<file path="config.mk">
export PLATFORM = asap7
export DESIGN_NAME = seg7_scan_driver
export DESIGN_NICKNAME = d
export VERILOG_FILES = /design/src/rtl/seg7_pkg.sv /design/src/rtl/hex_to_seg7.sv /design/src/rtl/seg7_scan_driver.sv
export SDC_FILE = /design/constraint.sdc
export NUM_CORES = 1
export LEC_CHECK = 0
export BUFFER_PORTS_ARGS = -buffer_cell BUFx2_ASAP7_75t_R
export CORE_ASPECT_RATIO = 1.2
export CORE_MARGIN = 1.2
export CORE_UTILIZATION = 30
export CORNER = TC
export CTS_BUF_LIST = BUFx16f_ASAP7_75t_R
export DETAILED_ROUTE_END_ITERATION = 8
export PLACE_DENSITY_LB_ADDON = 0.08
export SLEW_MARGIN = 20
export SYNTH_ARGS = -nofsm -noshare
export SYNTH_HDL_FRONTEND = slang
export SYNTH_HIERARCHICAL = 1
export SYNTH_MINIMUM_KEEP_SIZE = 0
export SYNTH_SLANG_ARGS = --single-unit
</file>
<file path="constraint.sdc">
# times in ps, capacitances in fF
create_clock -name in_clk -period 465 [get_ports in_clk]
set_input_delay 116.25 -clock in_clk [delete_from_list [all_inputs] [get_ports in_clk]]
set_output_delay 116.25 -clock in_clk [all_outputs]
set_load 2 [all_outputs]
</file>
<file path="src/rtl/seg7_pkg.sv">
// Shared glyph constants for the seven-segment scan driver.
// Segment order {g,f,e,d,c,b,a}, active-low.
package seg7_pkg;

  localparam logic [6:0] SEG7_BLANK = 7'h7F;

  // Entry n is the glyph for hex digit n (0..9, A, b, C, d, E, F).
  localparam logic [15:0][6:0] SEG7_GLYPHS = {
    7'h0E, 7'h06, 7'h21, 7'h46, 7'h03, 7'h08, 7'h10, 7'h00,
    7'h78, 7'h02, 7'h12, 7'h19, 7'h30, 7'h24, 7'h79, 7'h40
  };

endpackage

</file>
<file path="src/rtl/hex_to_seg7.sv">
// Combinational hex nibble to active-low seven-segment glyph decoder.
module hex_to_seg7
  import seg7_pkg::*;
(
  input  logic [3:0] nibble,
  output logic [6:0] seg_c
);

  assign seg_c = SEG7_GLYPHS[nibble];

endmodule

</file>
<file path="src/rtl/seg7_scan_driver.sv">
// Multiplexed seven-segment scan driver stepped by an asynchronous tick.
// Optional leading-zero blanking: define SEG7_SCAN_LEADING_ZERO_BLANK_EN.
module seg7_scan_driver
  import seg7_pkg::*;
#(
  parameter int unsigned DIGITS = 4
) (
  input  logic                  in_clk,
  input  logic                  rst_n,
  input  logic                  tick_clk,
  input  logic [4*DIGITS-1:0]   data,
  input  logic [DIGITS-1:0]     dp_in,
  input  logic [DIGITS-1:0]     digit_en,
  output logic [DIGITS-1:0]     an,
  output logic [6:0]            seg,
  output logic                  dp
);

  localparam int unsigned IDX_W = (DIGITS > 1) ? $clog2(DIGITS) : 1;
  localparam logic [IDX_W-1:0] LAST_IDX = IDX_W'(DIGITS - 1);

  logic s1, s2, s3;
  logic step_c;
  logic [IDX_W-1:0] idx, next_idx_c;
  logic wrap_c;

  logic [4*DIGITS-1:0] frame_data;
  logic [DIGITS-1:0]   frame_dp, frame_en;
  logic [4*DIGITS-1:0] src_data_c;
  logic [DIGITS-1:0]   src_dp_c, src_en_c;
  logic [DIGITS-1:0]   keep_c;

  logic [3:0]          sel_nib_c;
  logic                sel_dp_c, sel_lit_c;
  logic [DIGITS-1:0]   an_next_c;
  logic [6:0]          glyph_c;

  // Tick synchroniser with history flop for rising-edge detection.
  always_ff @(posedge in_clk or negedge rst_n) begin
    if (!rst_n) begin
      s1 <= 1'b0;
      s2 <= 1'b0;
      s3 <= 1'b0;
    end else begin
      s1 <= tick_clk;
      s2 <= s1;
      s3 <= s2;
    end
  end

  assign step_c     = s2 & ~s3;
  assign wrap_c     = (idx == LAST_IDX);
  assign next_idx_c = wrap_c ? '0 : idx + IDX_W'(1);

  // Digit 0 displays the frame being captured on this same step.
  assign src_data_c = wrap_c ? data     : frame_data;
  assign src_dp_c   = wrap_c ? dp_in    : frame_dp;
  assign src_en_c   = wrap_c ? digit_en : frame_en;

`ifdef SEG7_SCAN_LEADING_ZERO_BLANK_EN
  // keep_c[k] is set when digit k or any digit above it is nonzero.
  always_comb begin
    logic acc;
    keep_c    = '0;
    acc       = 1'b0;
    keep_c[0] = 1'b1;
    for (int k = DIGITS - 1; k >= 1; k--) begin
      acc       = acc | (|src_data_c[4*k +: 4]);
      keep_c[k] = acc;
    end
  end
`else
  assign keep_c = '1;
`endif

  always_comb begin
    sel_nib_c = '0;
    sel_dp_c  = 1'b0;
    sel_lit_c = 1'b0;
    for (int k = 0; k < DIGITS; k++) begin
      if (next_idx_c == IDX_W'(k)) begin
        sel_nib_c = src_data_c[4*k +: 4];
        sel_dp_c  = src_dp_c[k];
        sel_lit_c = src_en_c[k] & keep_c[k];
      end
    end
  end

  always_comb begin
    an_next_c = '1;
    for (int k = 0; k < DIGITS; k++) begin
      an_next_c[k] = ~(sel_lit_c && (next_idx_c == IDX_W'(k)));
    end
  end

  hex_to_seg7 u_dec (
    .nibble (sel_nib_c),
    .seg_c  (glyph_c)
  );

  // Index, frame and outputs all update together on a step.
  always_ff @(posedge in_clk or negedge rst_n) begin
    if (!rst_n) begin
      idx        <= LAST_IDX;
      frame_data <= '0;
      frame_dp   <= '0;
      frame_en   <= '0;
      an         <= '1;
      seg        <= SEG7_BLANK;
      dp         <= 1'b1;
    end else if (step_c) begin
      idx <= next_idx_c;
      if (wrap_c) begin
        frame_data <= data;
        frame_dp   <= dp_in;
        frame_en   <= digit_en;
      end
      an  <= an_next_c;
      seg <= sel_lit_c ? glyph_c : SEG7_BLANK;
      dp  <= sel_lit_c ? ~sel_dp_c : 1'b1;
    end
  end

endmodule

</file>
# After elaboration in Yosys (flattened, before gate mapping)
# Memories as Yosys holds them, arrays and structs flattened.
# Index checks and enable logic that the tools add are counted.
[totals]
regBits = 41
latch_bits = 0
ram_bits = 0
romBits = 112
output_inout_bits = 12
mem_count = 1
[mem_list]
columns = ["memory", "words", "width", "rd", "rd_ports_with_merged_regs", "wr", "line_no", "rtl"]
rows = [
  ["(no name shown)", 16, 7, 1, 0, 0, "hex_to_seg7.sv:9", "assign seg_c = SEG7_GLYPHS[nibble];"],
]
[classes]
add_sub_neg = 1
mul = 0
div = 0
magnitude_cmp = 1
eq_ne = 4
shift = 0
muxes = 19
bitwise_logic = 7
n_reduce_logical = 5
[ops]
columns = ["op", "n"]
rows = [
  ["two-way mux 4 bit", 6],
  ["two-way mux 16 bit", 1],
  ["two-way mux 7 bit", 2],
  ["two-way mux 1 bit", 9],
  ["== test 2 bit, second input constant", 3],
  ["inverter 1 bit", 6],
  ["< comparator 4 x 5 -> 1 bit, second input constant", 1],
  ["logical AND 1 bit", 4],
  ["adder 2 x 1 -> 2 bit, second input constant", 1],
  ["== test 2 x 1 -> 1 bit, second input constant", 1],
  ["zero test 2 bit", 1],
  ["two-way mux 2 bit", 1],
  ["AND 1 bit", 1],
]

# Depth between registers and ports, before layout
# Gate-level depths: netlist (run 1).
[logic_depth]
ltp_word = 10
mapped_depth = 13
depth_no_buf = 10

# Cells and area by module
# The synthesis (run 1) kept the hierarchy.
[by_module_without_submodules]
columns = ["mod", "n_inst", "cells_per_inst", "area_each_um2"]
rows = [
  ["seg7_scan_driver", 1, 168, 26.929],
  ["hex_to_seg7", 1, 32, 3.149],
]

# Worst setup path before layout (run 1)
# No wires, ideal clock.
[synth_timing]
path_kind = "reg-to-reg"
from = "register idx[1]"
to = "register seg[0]"
t_arrival_ps = 349.4
t_required_ps = 456.2
setup_slack_ps = 106.8
path_stages_with_launch = 13
n_path_buf = 3
period_less_slack_ps = 358.2
cell_sequence = "DFFASRHQNx1 > BUFx6f > INVx3 > BUFx6f > BUFx2 > OA211x2 > AOI21x1 > INVx4 > AND2x4 > AO32x1 > AO21x2 > OR2x2 > OA31x2"
[synth_between]
elab_chain_len = 10
[synth_lines]
columns = ["element", "line_no", "rtl"]
rows = [
  ["start, declared", "seg7_scan_driver.sv:24", "logic [IDX_W-1:0] idx, next_idx_c;"],
  ["start signal, assigned", "seg7_scan_driver.sv:112", "idx <= next_idx_c;"],
  ["adder 2 x 1 -> 2 bit / == test 2 bit (equally long branches)", "seg7_scan_driver.sv:53, seg7_scan_driver.sv:52", ""],
  ["two-way mux 2 bit", "seg7_scan_driver.sv:53", "assign next_idx_c = wrap_c ? '0 : idx + IDX_W'(1);"],
  ["zero test 2 bit", "seg7_scan_driver.sv:81", "if (next_idx_c == IDX_W'(k)) begin"],
  ["two-way mux 4 bit (3 in a row)", "seg7_scan_driver.sv:81", ""],
  ["two-way mux 4 bit *", "seg7_scan_driver.sv:81", ""],
  ["named net sel_nib_c[2]", "seg7_scan_driver.sv:33", "logic [3:0] sel_nib_c;"],
  ["memory read (16 x 7 bit) *", "-", ""],
  ["two-way mux 7 bit (not written as such) *", "hex_to_seg7.sv:9", ""],
  ["named net glyph_c[0]", "seg7_scan_driver.sv:36", "logic [6:0] glyph_c;"],
  ["two-way mux 7 bit *", "seg7_scan_driver.sv:119", "seg <= sel_lit_c ? glyph_c : SEG7_BLANK;"],
  ["end signal, assigned", "seg7_scan_driver.sv:119", ""],
  ["end, declared", "seg7_scan_driver.sv:15", "output logic [6:0] seg,"],
]
# Mark *: on every way through the listed nets, which the timed path passes. The rest lies on a longest branch. The select of a mux whose other input is x is not followed.
# A chain may end at the register's enable or synchronous reset.

# Worst setup path after layout (run 1)
# Same ends and word-level chain as after synthesis.

==> results.toml, run 1 <==
[outcome]
status = "finished, final reports clean"

[critical_path]
cpPeakStageDelay_ps = 66
worstPathArrival_ps = 394
r2r_end = "seg[0]"
slowest_stage = "DFFASRHQNx1"
reg2reg_depth = 10
cp.required_ps = 498
regToRegSetupSlack_ps = 104
startpoint_type = "flip-flop"
crit_fanout = 21
end_kind = "flip-flop"
timing.rr.start = "idx[1]"
worstPathCellList = "INVx3, NAND2x1, OA211x2, AOI21x1, INVx1, AND2x2, AO32x1, AO21x2, OR2x2, OA31x2"
path_buf_inv = 2
critPathKind = "flip-flop to flip-flop"
path_delay_family = "compound AO/OA/AOI/OAI gates"

[clock_tree]
cts_setup_buffers = 0
clock-sinks = 35
numCtsBuffers = 5
cts_hold_buf = 0
cts_tree = "built"
clock_latency_ps = 40
cts.htree.levels = 2
cts_root_buf = "BUFx16f"
clk_path_buf_depth = 2
clk_pin_slew_ps = 11
cts_resized = 0

[place]
portBuffers = 38
dpl_cell_area_um2 = 35.0
gp_congestion = 0.566
dpl.hpwl_um = 403

[layout]
stdcell_area_um2 = 36.8
fin_nets = 295
area_delta_synth_final_pct = 22.3
drive_gt1_frac = 0.394
n_antenna_cell = 0

[yosys]
synth-seq-cells = 35
synth_xor_xnor_area_share = 0.0160
syn_inst = 200
synth-compound-area-share = 0.253
synth_area_leaders = "DFFASRHQNx1 44%, AO21x1 7.3%, NOR2x1 5.5%, OA31x2 5.1%, AO21x2 4.1%"
yosysSeqAreaShare = 0.441
yosysTopAreaCell = "DFFASRHQNx1"
ys.flop_type = "DFFASRHQNx1"
synth_comb_area_leader = "compound AO/OA/AOI/OAI gates"
yosys.area_share.simple = 0.181
synth_area_per_cell_um2 = 0.150
synth-async-reset-ratio = 1.00
synthAdderAreaFrac = 0.00436
ys_warn_count = 33
ys_top_cells_by_count = "35 x DFFASRHQNx1, 25 x AO21x1, 19 x NOR2x1"
synth_cell_types = 38
synth.most_common_cell = "DFFASRHQNx1"
synth.top_cell.area_share = 0.441
netlist_area_um2 = 30.1

[hold_path]
hold_path_class = "flip-flop to flip-flop"
hp-start = "s1"
min_path_cells = 1
min_to = "s2"

[global_routing]
grt_overflow = 0
grt_start_max_net_pins = 36
groute.usage.overall = 0.0468
grt_pass1_vias = 1899
grt_pass1_wl_um = 930

[timing]
slew_headroom = 0.396
tns_ps = 0
period_share = 0.777
tightest_slew_ps = 193
period_minus_slack_ps = 361
rsz0062_at_grt = "no"
skew_ps = 2.71
hold_viol = 0
setup_viol = 0
fmax_mhz = 2770
timing.final.max_slew_violations = 0

[job]
max-cap-violations = 0

[route]
routedWlPerCell_um = 1.58
detailedRoute.firstPassIterationCount = 2
vias_per_cell = 5.41
drt_iter0_markers = 35
drc = 0
routed_wl_um = 552
vias = 1889
final_antenna_net_count = 0

[die]
initial_core_util = 0.307
fp.dieArea_um2 = 154
die_h_um = 13.4
io_pins = 39
rows = 40
die_w_um = 11.5
core_area_um2 = 98.0

[power]
power_density_nw_per_um2 = 16700
peakVddDrop_mv = 3.52
p_leak_nw = 24.6
==> per-stage QoR <==
stage	hold slack [ps]	util	std cells	total power, mW	setup slack, ps
6_report	46.6	0.375	349	0.615	104
3_5_place_dp	47.4	0.357	341	0.504	85.3
2_1_floorplan	46.6	-	234	0.487	107
3_3_place_gp	47.6	0.357	341	0.505	86.9
5_1_grt	49.4	0.375	349	0.643	89.5
4_1_cts	47.3	0.375	349	0.621	103
==> sequential cells by signal (all words and copies together), names as in the netlist <==
name / cells
s2: 1
idx: 2
frame_data: 12
seg: 7
s1: 1
frame_en: 3
frame_dp: 3
an: 4
dp: 1
s3: 1
==> layout make-up <==
cell class	instances	area, um^2
clock inverter	3	0.190
fill	523	61.2
tie	35	1.53
timing repair buffer	41	3.09
inverter	21	1.11
multi-input combinational	129	13.7
tap	80	2.33
sequential	35	13.3
clock buffer	5	1.60
==> worst max-delay path by stage <==
stage	to	cells past startpoint	slack, ps	start
2_1_floorplan	seg[0]	12	107	idx[1]
3_3_place_gp	seg[0]	10	87	data[0]
3_5_place_dp	seg[0]	10	85	data[0]
4_1_cts	seg[0]	10	103	idx[1]
5_1_grt	seg[0]	10	89	idx[1]
6_report	seg[0]	10	104	idx[1]
==> per-layer routing <==
layer | up-vias | track usage | wire length (um) | part of all wire
M7 | - | 0 | 0 | 0
M5 | 0 | 0.0191 | 26 | 0.047
M2 | 1023 | 0.104 | 227 | 0.41
M6 | 0 | 0 | 0 | 0
M4 | 22 | 0.0207 | 44 | 0.080
M1 | 770 | - | - | -
M3 | 74 | 0.0864 | 254 | 0.46
==> cell usage in the layout, fill, tap and decap left out, types with 2 or more instances in the layout <==
master and n:
AND2x2 11, AND3x1 5, AO21x1 25, AO21x2 12, AOI21x1 4, AOI22x1 2, BUFx16f 5, BUFx2 38
BUFx3 2, DFFASRHQNx1 35, INVx1 18, INVx2 2, INVx4 2, NAND2x1 6, NOR2x1 19, OA211x2 4
OA21x2 4, OA31x2 7, OR2x2 9, OR3x1 3, OR4x1 4, TIEHIx1 35, XNOR2x2 2
==> cells by family (layout without fill, tap and decap cells) <==
group                    Yosys count  in the layout
AO/OA/AOI/OAI                     65             65
XOR/XNOR                           3              3
adder cells (fa/ha/maj)            1              1
buffers and inverters             35             70
flip-flops                        35             35
other                              1             35
AND/OR/NAND/NOR                   60             60
==> where the power goes <==
| part | internal, mW | total (mW) | switching [mW] |
|---|---|---|---|
| Combinational | 0.170 | 0.327 | 0.157 |
| Sequential | 0.145 | 0.172 | 0.0273 |
| Clock | 0.0761 | 0.116 | 0.0396 |
Power figures use the tool's default switching activity.
==> run 2, diff against run 1 <==
==> constraint.sdc (replaced) <==
# times in ps, capacitances in fF
create_clock -name in_clk -period 375 [get_ports in_clk]
set_input_delay 93.75 -clock in_clk [delete_from_list [all_inputs] [get_ports in_clk]]
set_output_delay 93.75 -clock in_clk [all_outputs]
set_load 2 [all_outputs]
==> results.toml, run 2 (synthesized netlist as in run 1, its figures left out) <==
[layout]
n_antenna_cell = 0
layout_common_cells = "38 x BUFx2, 35 x DFFASRHQNx1, 35 x TIEHIx1"
largest-register = "frame_data"
largest_reg_flops = 12
layout_commonest_cell = "BUFx2"
largestRegisters = "frame_data: 12 flops, seg: 7 flops, an: 4 flops"
multi_input_area_um2 = 13.7
nFillCells = 534
area_delta_synth_final_pct = 22.9
seq_area_um2 = 13.3
fin_nets = 298
finalNonFillerCells = 352
drive_gt1_frac = 0.401
stdcell_area_um2 = 37.0

[global_routing]
groute.usage.overall = 0.0475
grt_pass1_vias = 1892
grt_start_max_net_pins = 36
grt_overflow = 0
grt_pass1_wl_um = 929

[critical_path]
crit_fanout = 9
slowest_stage = "DFFASRHQNx1"
regToRegSetupSlack_ps = 31
worstPathCellList = "BUFx3, AND2x2, AO21x1, AOI21x1, INVx4, AND2x4, AO32x1, AO21x2, OR2x2, OA31x2"
crit_start = "idx[1]"
cp.required_ps = 409
timing.rr.start = "idx[1]"
critPathKind = "flip-flop to flip-flop"
cpPeakStageDelay_ps = 66
end_kind = "flip-flop"
r2r_end = "seg[0]"
reg2reg_depth = 10
crit_path_end = "seg[0]"
startpoint_type = "flip-flop"
worstPathArrival_ps = 378

[clock_tree]
cts_setup_buffers = 0
clk_pin_slew_ps = 10
clock-sinks = 35
cts.htree.levels = 2
cts_root_buf = "BUFx16f"
cts_hold_buf = 0
clk_path_buf_depth = 2
cts_resized = 0
clock_latency_ps = 40
cts_tree = "built"
numCtsBuffers = 5

[timing]
period_minus_slack_ps = 344
period_share = 0.917
hold_viol = 0
timing.final.max_slew_violations = 0
setup_viol = 0
slew_headroom = 0.424
tns_ps = 0
tightest_slew_ps = 184
setup_slack_ps = 31.2
skew_ps = 1.95
fmax_mhz = 2910
rsz0062_at_grt = "no"

[place]
portBuffers = 38
gp_congestion = 0.552
dpl_cell_area_um2 = 35.2
place_inst = 344
dpl.hpwl_um = 415
pre_cts_ws_ps = 24.5

[power]
peakVddDrop_mv = 3.93
p_leak_nw = 24.7
power_density_nw_per_um2 = 20800
power_uw = 768

[route]
vias_per_cell = 5.39
drt_iter0_markers = 20
routed_wl_um = 567
detailedRoute.firstPassIterationCount = 2
routedWlPerCell_um = 1.61
vias = 1896
final_antenna_net_count = 0
drc = 0

[die]
initial_core_util = 0.307
rows = 40
fp.dieArea_um2 = 154
io_pins = 39
die_w_um = 11.5
core_area_um2 = 98.0
die_h_um = 13.4

[outcome]
status = "finished, final reports clean"

[hold_path]
hold_path_class = "flip-flop to flip-flop"

[job]
max-cap-violations = 0
-- run 2: cell types whose count changed in the layout (fill, tap and decap cells not counted), sizes merged --
cell,change
BUF,+3
-- run 2: metal layers --
layer / GRT usage / wire (um)
M4: 0.0213 / 37
M5: 0.0237 / 30
M2: 0.103 / 240
M7: 0 / 0
M6: 0 / 0
M3: 0.0868 / 258
-- run 2: how the worst min path moves through the flow --
stage	startpoint	endpoint	slack, ps	depth (start not counted)
after CTS	s1	s2	47	1
after detailed placement	s1	s2	47	1
after floorplan	s1	s2	47	1
final	s1	s2	47	1
after global placement	s1	s2	48	1
after global routing	s1	s2	49	1
-- run 2: layout make-up --
class | instances | area share
clock buffer | 5 | 0.0434
sequential | 35 | 0.359
tie | 35 | 0.0414
tap | 80 | 0.0631
multi-input combinational | 129 | 0.370
clock inverter | 3 | 0.00434
inverter | 21 | 0.0300
timing repair buffer | 44 | 0.0892
-- run 2: power breakdown --
part	switching, mW	internal (mW)
logic	0.198	0.217
clock network	0.0471	0.0936
registers	0.0336	0.180
total	0.279	0.490
-- run 2: stage by stage --
stage,hold WS [ps],utilization
CTS,47.3,0.377
detailed placement,47.5,0.359
global placement,47.5,0.359
finish,46.9,0.377
global route,49.0,0.377
floorplan,46.6,-
-- run 2: critical path, delay by kind of cell (launching register included) --
kind,cells,cell delay [ps]
AOI/OAI and AO/OA,5,141
buffers and inverters,2,54
DFF,1,66
and+or+nand+nor,3,74
==> run 3, diff against run 2 <==
--- a/config.mk
+++ b/config.mk
@@ -6,12 +6,15 @@
 export NUM_CORES = 1
 export LEC_CHECK = 0
 export BUFFER_PORTS_ARGS = -buffer_cell BUFx2_ASAP7_75t_R
+export CELL_PAD_IN_SITES_DETAIL_PLACEMENT = 0
+export CELL_PAD_IN_SITES_GLOBAL_PLACEMENT = 2
 export CORE_ASPECT_RATIO = 1.2
 export CORE_MARGIN = 1.2
 export CORE_UTILIZATION = 30
 export CORNER = TC
 export CTS_BUF_LIST = BUFx16f_ASAP7_75t_R
 export DETAILED_ROUTE_END_ITERATION = 8
+export GPL_TIMING_DRIVEN = 0
 export PLACE_DENSITY_LB_ADDON = 0.08
 export SLEW_MARGIN = 20
 export SYNTH_ARGS = -nofsm -noshare
==> constraint.sdc (replaced) <==
# times in ps, capacitances in fF
create_clock -name in_clk -period 375 [get_ports in_clk]
set_input_delay 93.75 -clock in_clk [delete_from_list [all_inputs] [get_ports in_clk]]
set_output_delay 93.75 -clock in_clk [all_outputs]
set_load 5 [all_outputs]
==> results.toml, run 3 (synthesized netlist as in run 1, its figures left out) <==
[layout]
largestRegisters = "frame_data: 12 flops, seg: 7 flops, an: 4 flops"
nFillCells = 509
layout_commonest_cell = "BUFx2"
largest_reg_flops = 12
fin_nets = 309
n_antenna_cell = 0
layout_common_cells = "40 x BUFx2, 35 x DFFASRHQNx1, 35 x TIEHIx1"
final_core_util = 0.396
drive_gt1_frac = 0.420
area_delta_synth_final_pct = 28.8
largest-register = "frame_data"

[timing]
hold_viol = 0
timing.final.max_slew_violations = 0
rsz0062_at_grt = "no"
period_share = 0.961
period_minus_slack_ps = 360
slew_headroom = 0.442
skew_ps = 2.49
tns_ps = 0
setup_viol = 0
tightest_slew_ps = 179
fmax_mhz = 2780

[die]
fp.dieArea_um2 = 154
initial_core_util = 0.307
core_area_um2 = 98.0
rows = 40
die_h_um = 13.4
die_w_um = 11.5
io_pins = 39

[route]
vias = 1989
detailedRoute.firstPassIterationCount = 2
drt_iter0_markers = 37
routed_wl_um = 595
wl_m2_um = 230
dr_wl_m3_um = 298
routedWlPerCell_um = 1.64
vias_per_cell = 5.48
m4WireLength_um = 39
top_layer = "M5"
final_antenna_net_count = 0
drc = 0

[clock_tree]
numCtsBuffers = 5
clk_path_buf_depth = 2
clock-sinks = 35
clk_pin_slew_ps = 10
cts_tree = "built"
cts.htree.levels = 2
clock_latency_ps = 40
cts_root_buf = "BUFx16f"

[critical_path]
timing.rr.start = "idx[1]"
r2r_end = "seg[0]"
critPathKind = "flip-flop to flip-flop"
startpoint_type = "flip-flop"
regToRegSetupSlack_ps = 15
cpPeakStageDelay_ps = 59
path_buf_inv = 4
crit_fanout = 19
cp.required_ps = 407
worstPathArrival_ps = 393
slowest_stage = "DFFASRHQNx1"
worstPathCellList = "BUFx6f, INVx3, BUFx6f, NAND2x1, OA211x2, AOI21x1, INVx4, AND2x4, AO32x1, AO21x2, OR2x2, OA31x2"
reg2reg_depth = 12
crit_path_frequent_cell = "BUFx6f"
end_kind = "flip-flop"
path_delay_family = "compound AO/OA/AOI/OAI gates"

[global_routing]
grt_pass1_vias = 1960
grt_overflow = 0
groute.usage.overall = 0.0497
grt_pass1_wl_um = 965
grt_start_max_net_pins = 36

[hold_path]
min_path_cells = 1
min_to = "s2"
hp-start = "s1"
hold_path_class = "flip-flop to flip-flop"

[outcome]
status = "finished, final reports clean"

[power]
power_uw = 836
p_leak_nw = 28.0
power_density_nw_per_um2 = 21600
peakVddDrop_mv = 5.11

[place]
dpl.hpwl_um = 453
gp_congestion = 0.544
portBuffers = 38

[job]
max-cap-violations = 0
## run 3: worst reg2reg max path, delay by kind of cell (launching register included)
family          cells  stage delay (ps)
simple gates        3               61
flops               1               59
compound gates      5              149
buf+inv             4               85
## run 3: layer usage
layer  up-vias  track usage
M5           0       0.0207
M2        1097       0.0987
M4          24       0.0213
M7           -            0
M1         798            -
M6           0            0
M3          70        0.102
## run 3: worst max-delay path by stage
stage | start | endpoint | slack, ps | cells past startpoint
2_1_floorplan | idx[1] | seg[0] | 17 | 12
3_3_place_gp | idx[1] | seg[0] | -11 | 12
3_5_place_dp | idx[1] | seg[0] | -10 | 12
4_1_cts | idx[1] | seg[0] | 5 | 12
5_1_grt | idx[1] | seg[0] | 0.2 | 12
6_report | idx[1] | seg[0] | 15 | 12
## run 3: per-stage QoR
step	cells	instance area, um^2	hold slack, ps	setup WS [ps]
2_1_floorplan	234	31.6	46.6	16.8
3_3_place_gp	352	36.7	48.4	-11.2
3_5_place_dp	352	36.7	48.1	-9.57
4_1_cts	364	38.8	48.2	4.90
5_1_grt	363	38.8	50.7	0.213
6_report	363	38.8	47.7	14.7
## run 3: power breakdown
group          leakage (nW)  total (mW)  switching [mW]  internal [mW]
registers              6.34       0.210          0.0304          0.179
logic                  19.0       0.486           0.228          0.257
clock network          2.66       0.140          0.0466         0.0935
## run 3: area by class of cell
cell class | instances | area (um^2) | share of cell area
clock inverters | 3 | 0.146 | 0.00376
plain buffers | 13 | 1.92 | 0.0497
tie cells | 35 | 1.53 | 0.0395
repair buffers | 42 | 3.18 | 0.0820
inverters | 21 | 1.11 | 0.0286
flip-flops and latches | 35 | 13.3 | 0.342
clock buffers | 5 | 1.60 | 0.0414
multi-input cells | 129 | 13.7 | 0.353
well taps | 80 | 2.33 | 0.0602
## run 3: what timing repair did
action,CTS,global route
resized for setup,1,0
endpoints found under the hold margin,0,0
setup buffers,4,0
hold buffers,0,0
setup endpoints to repair,3,4
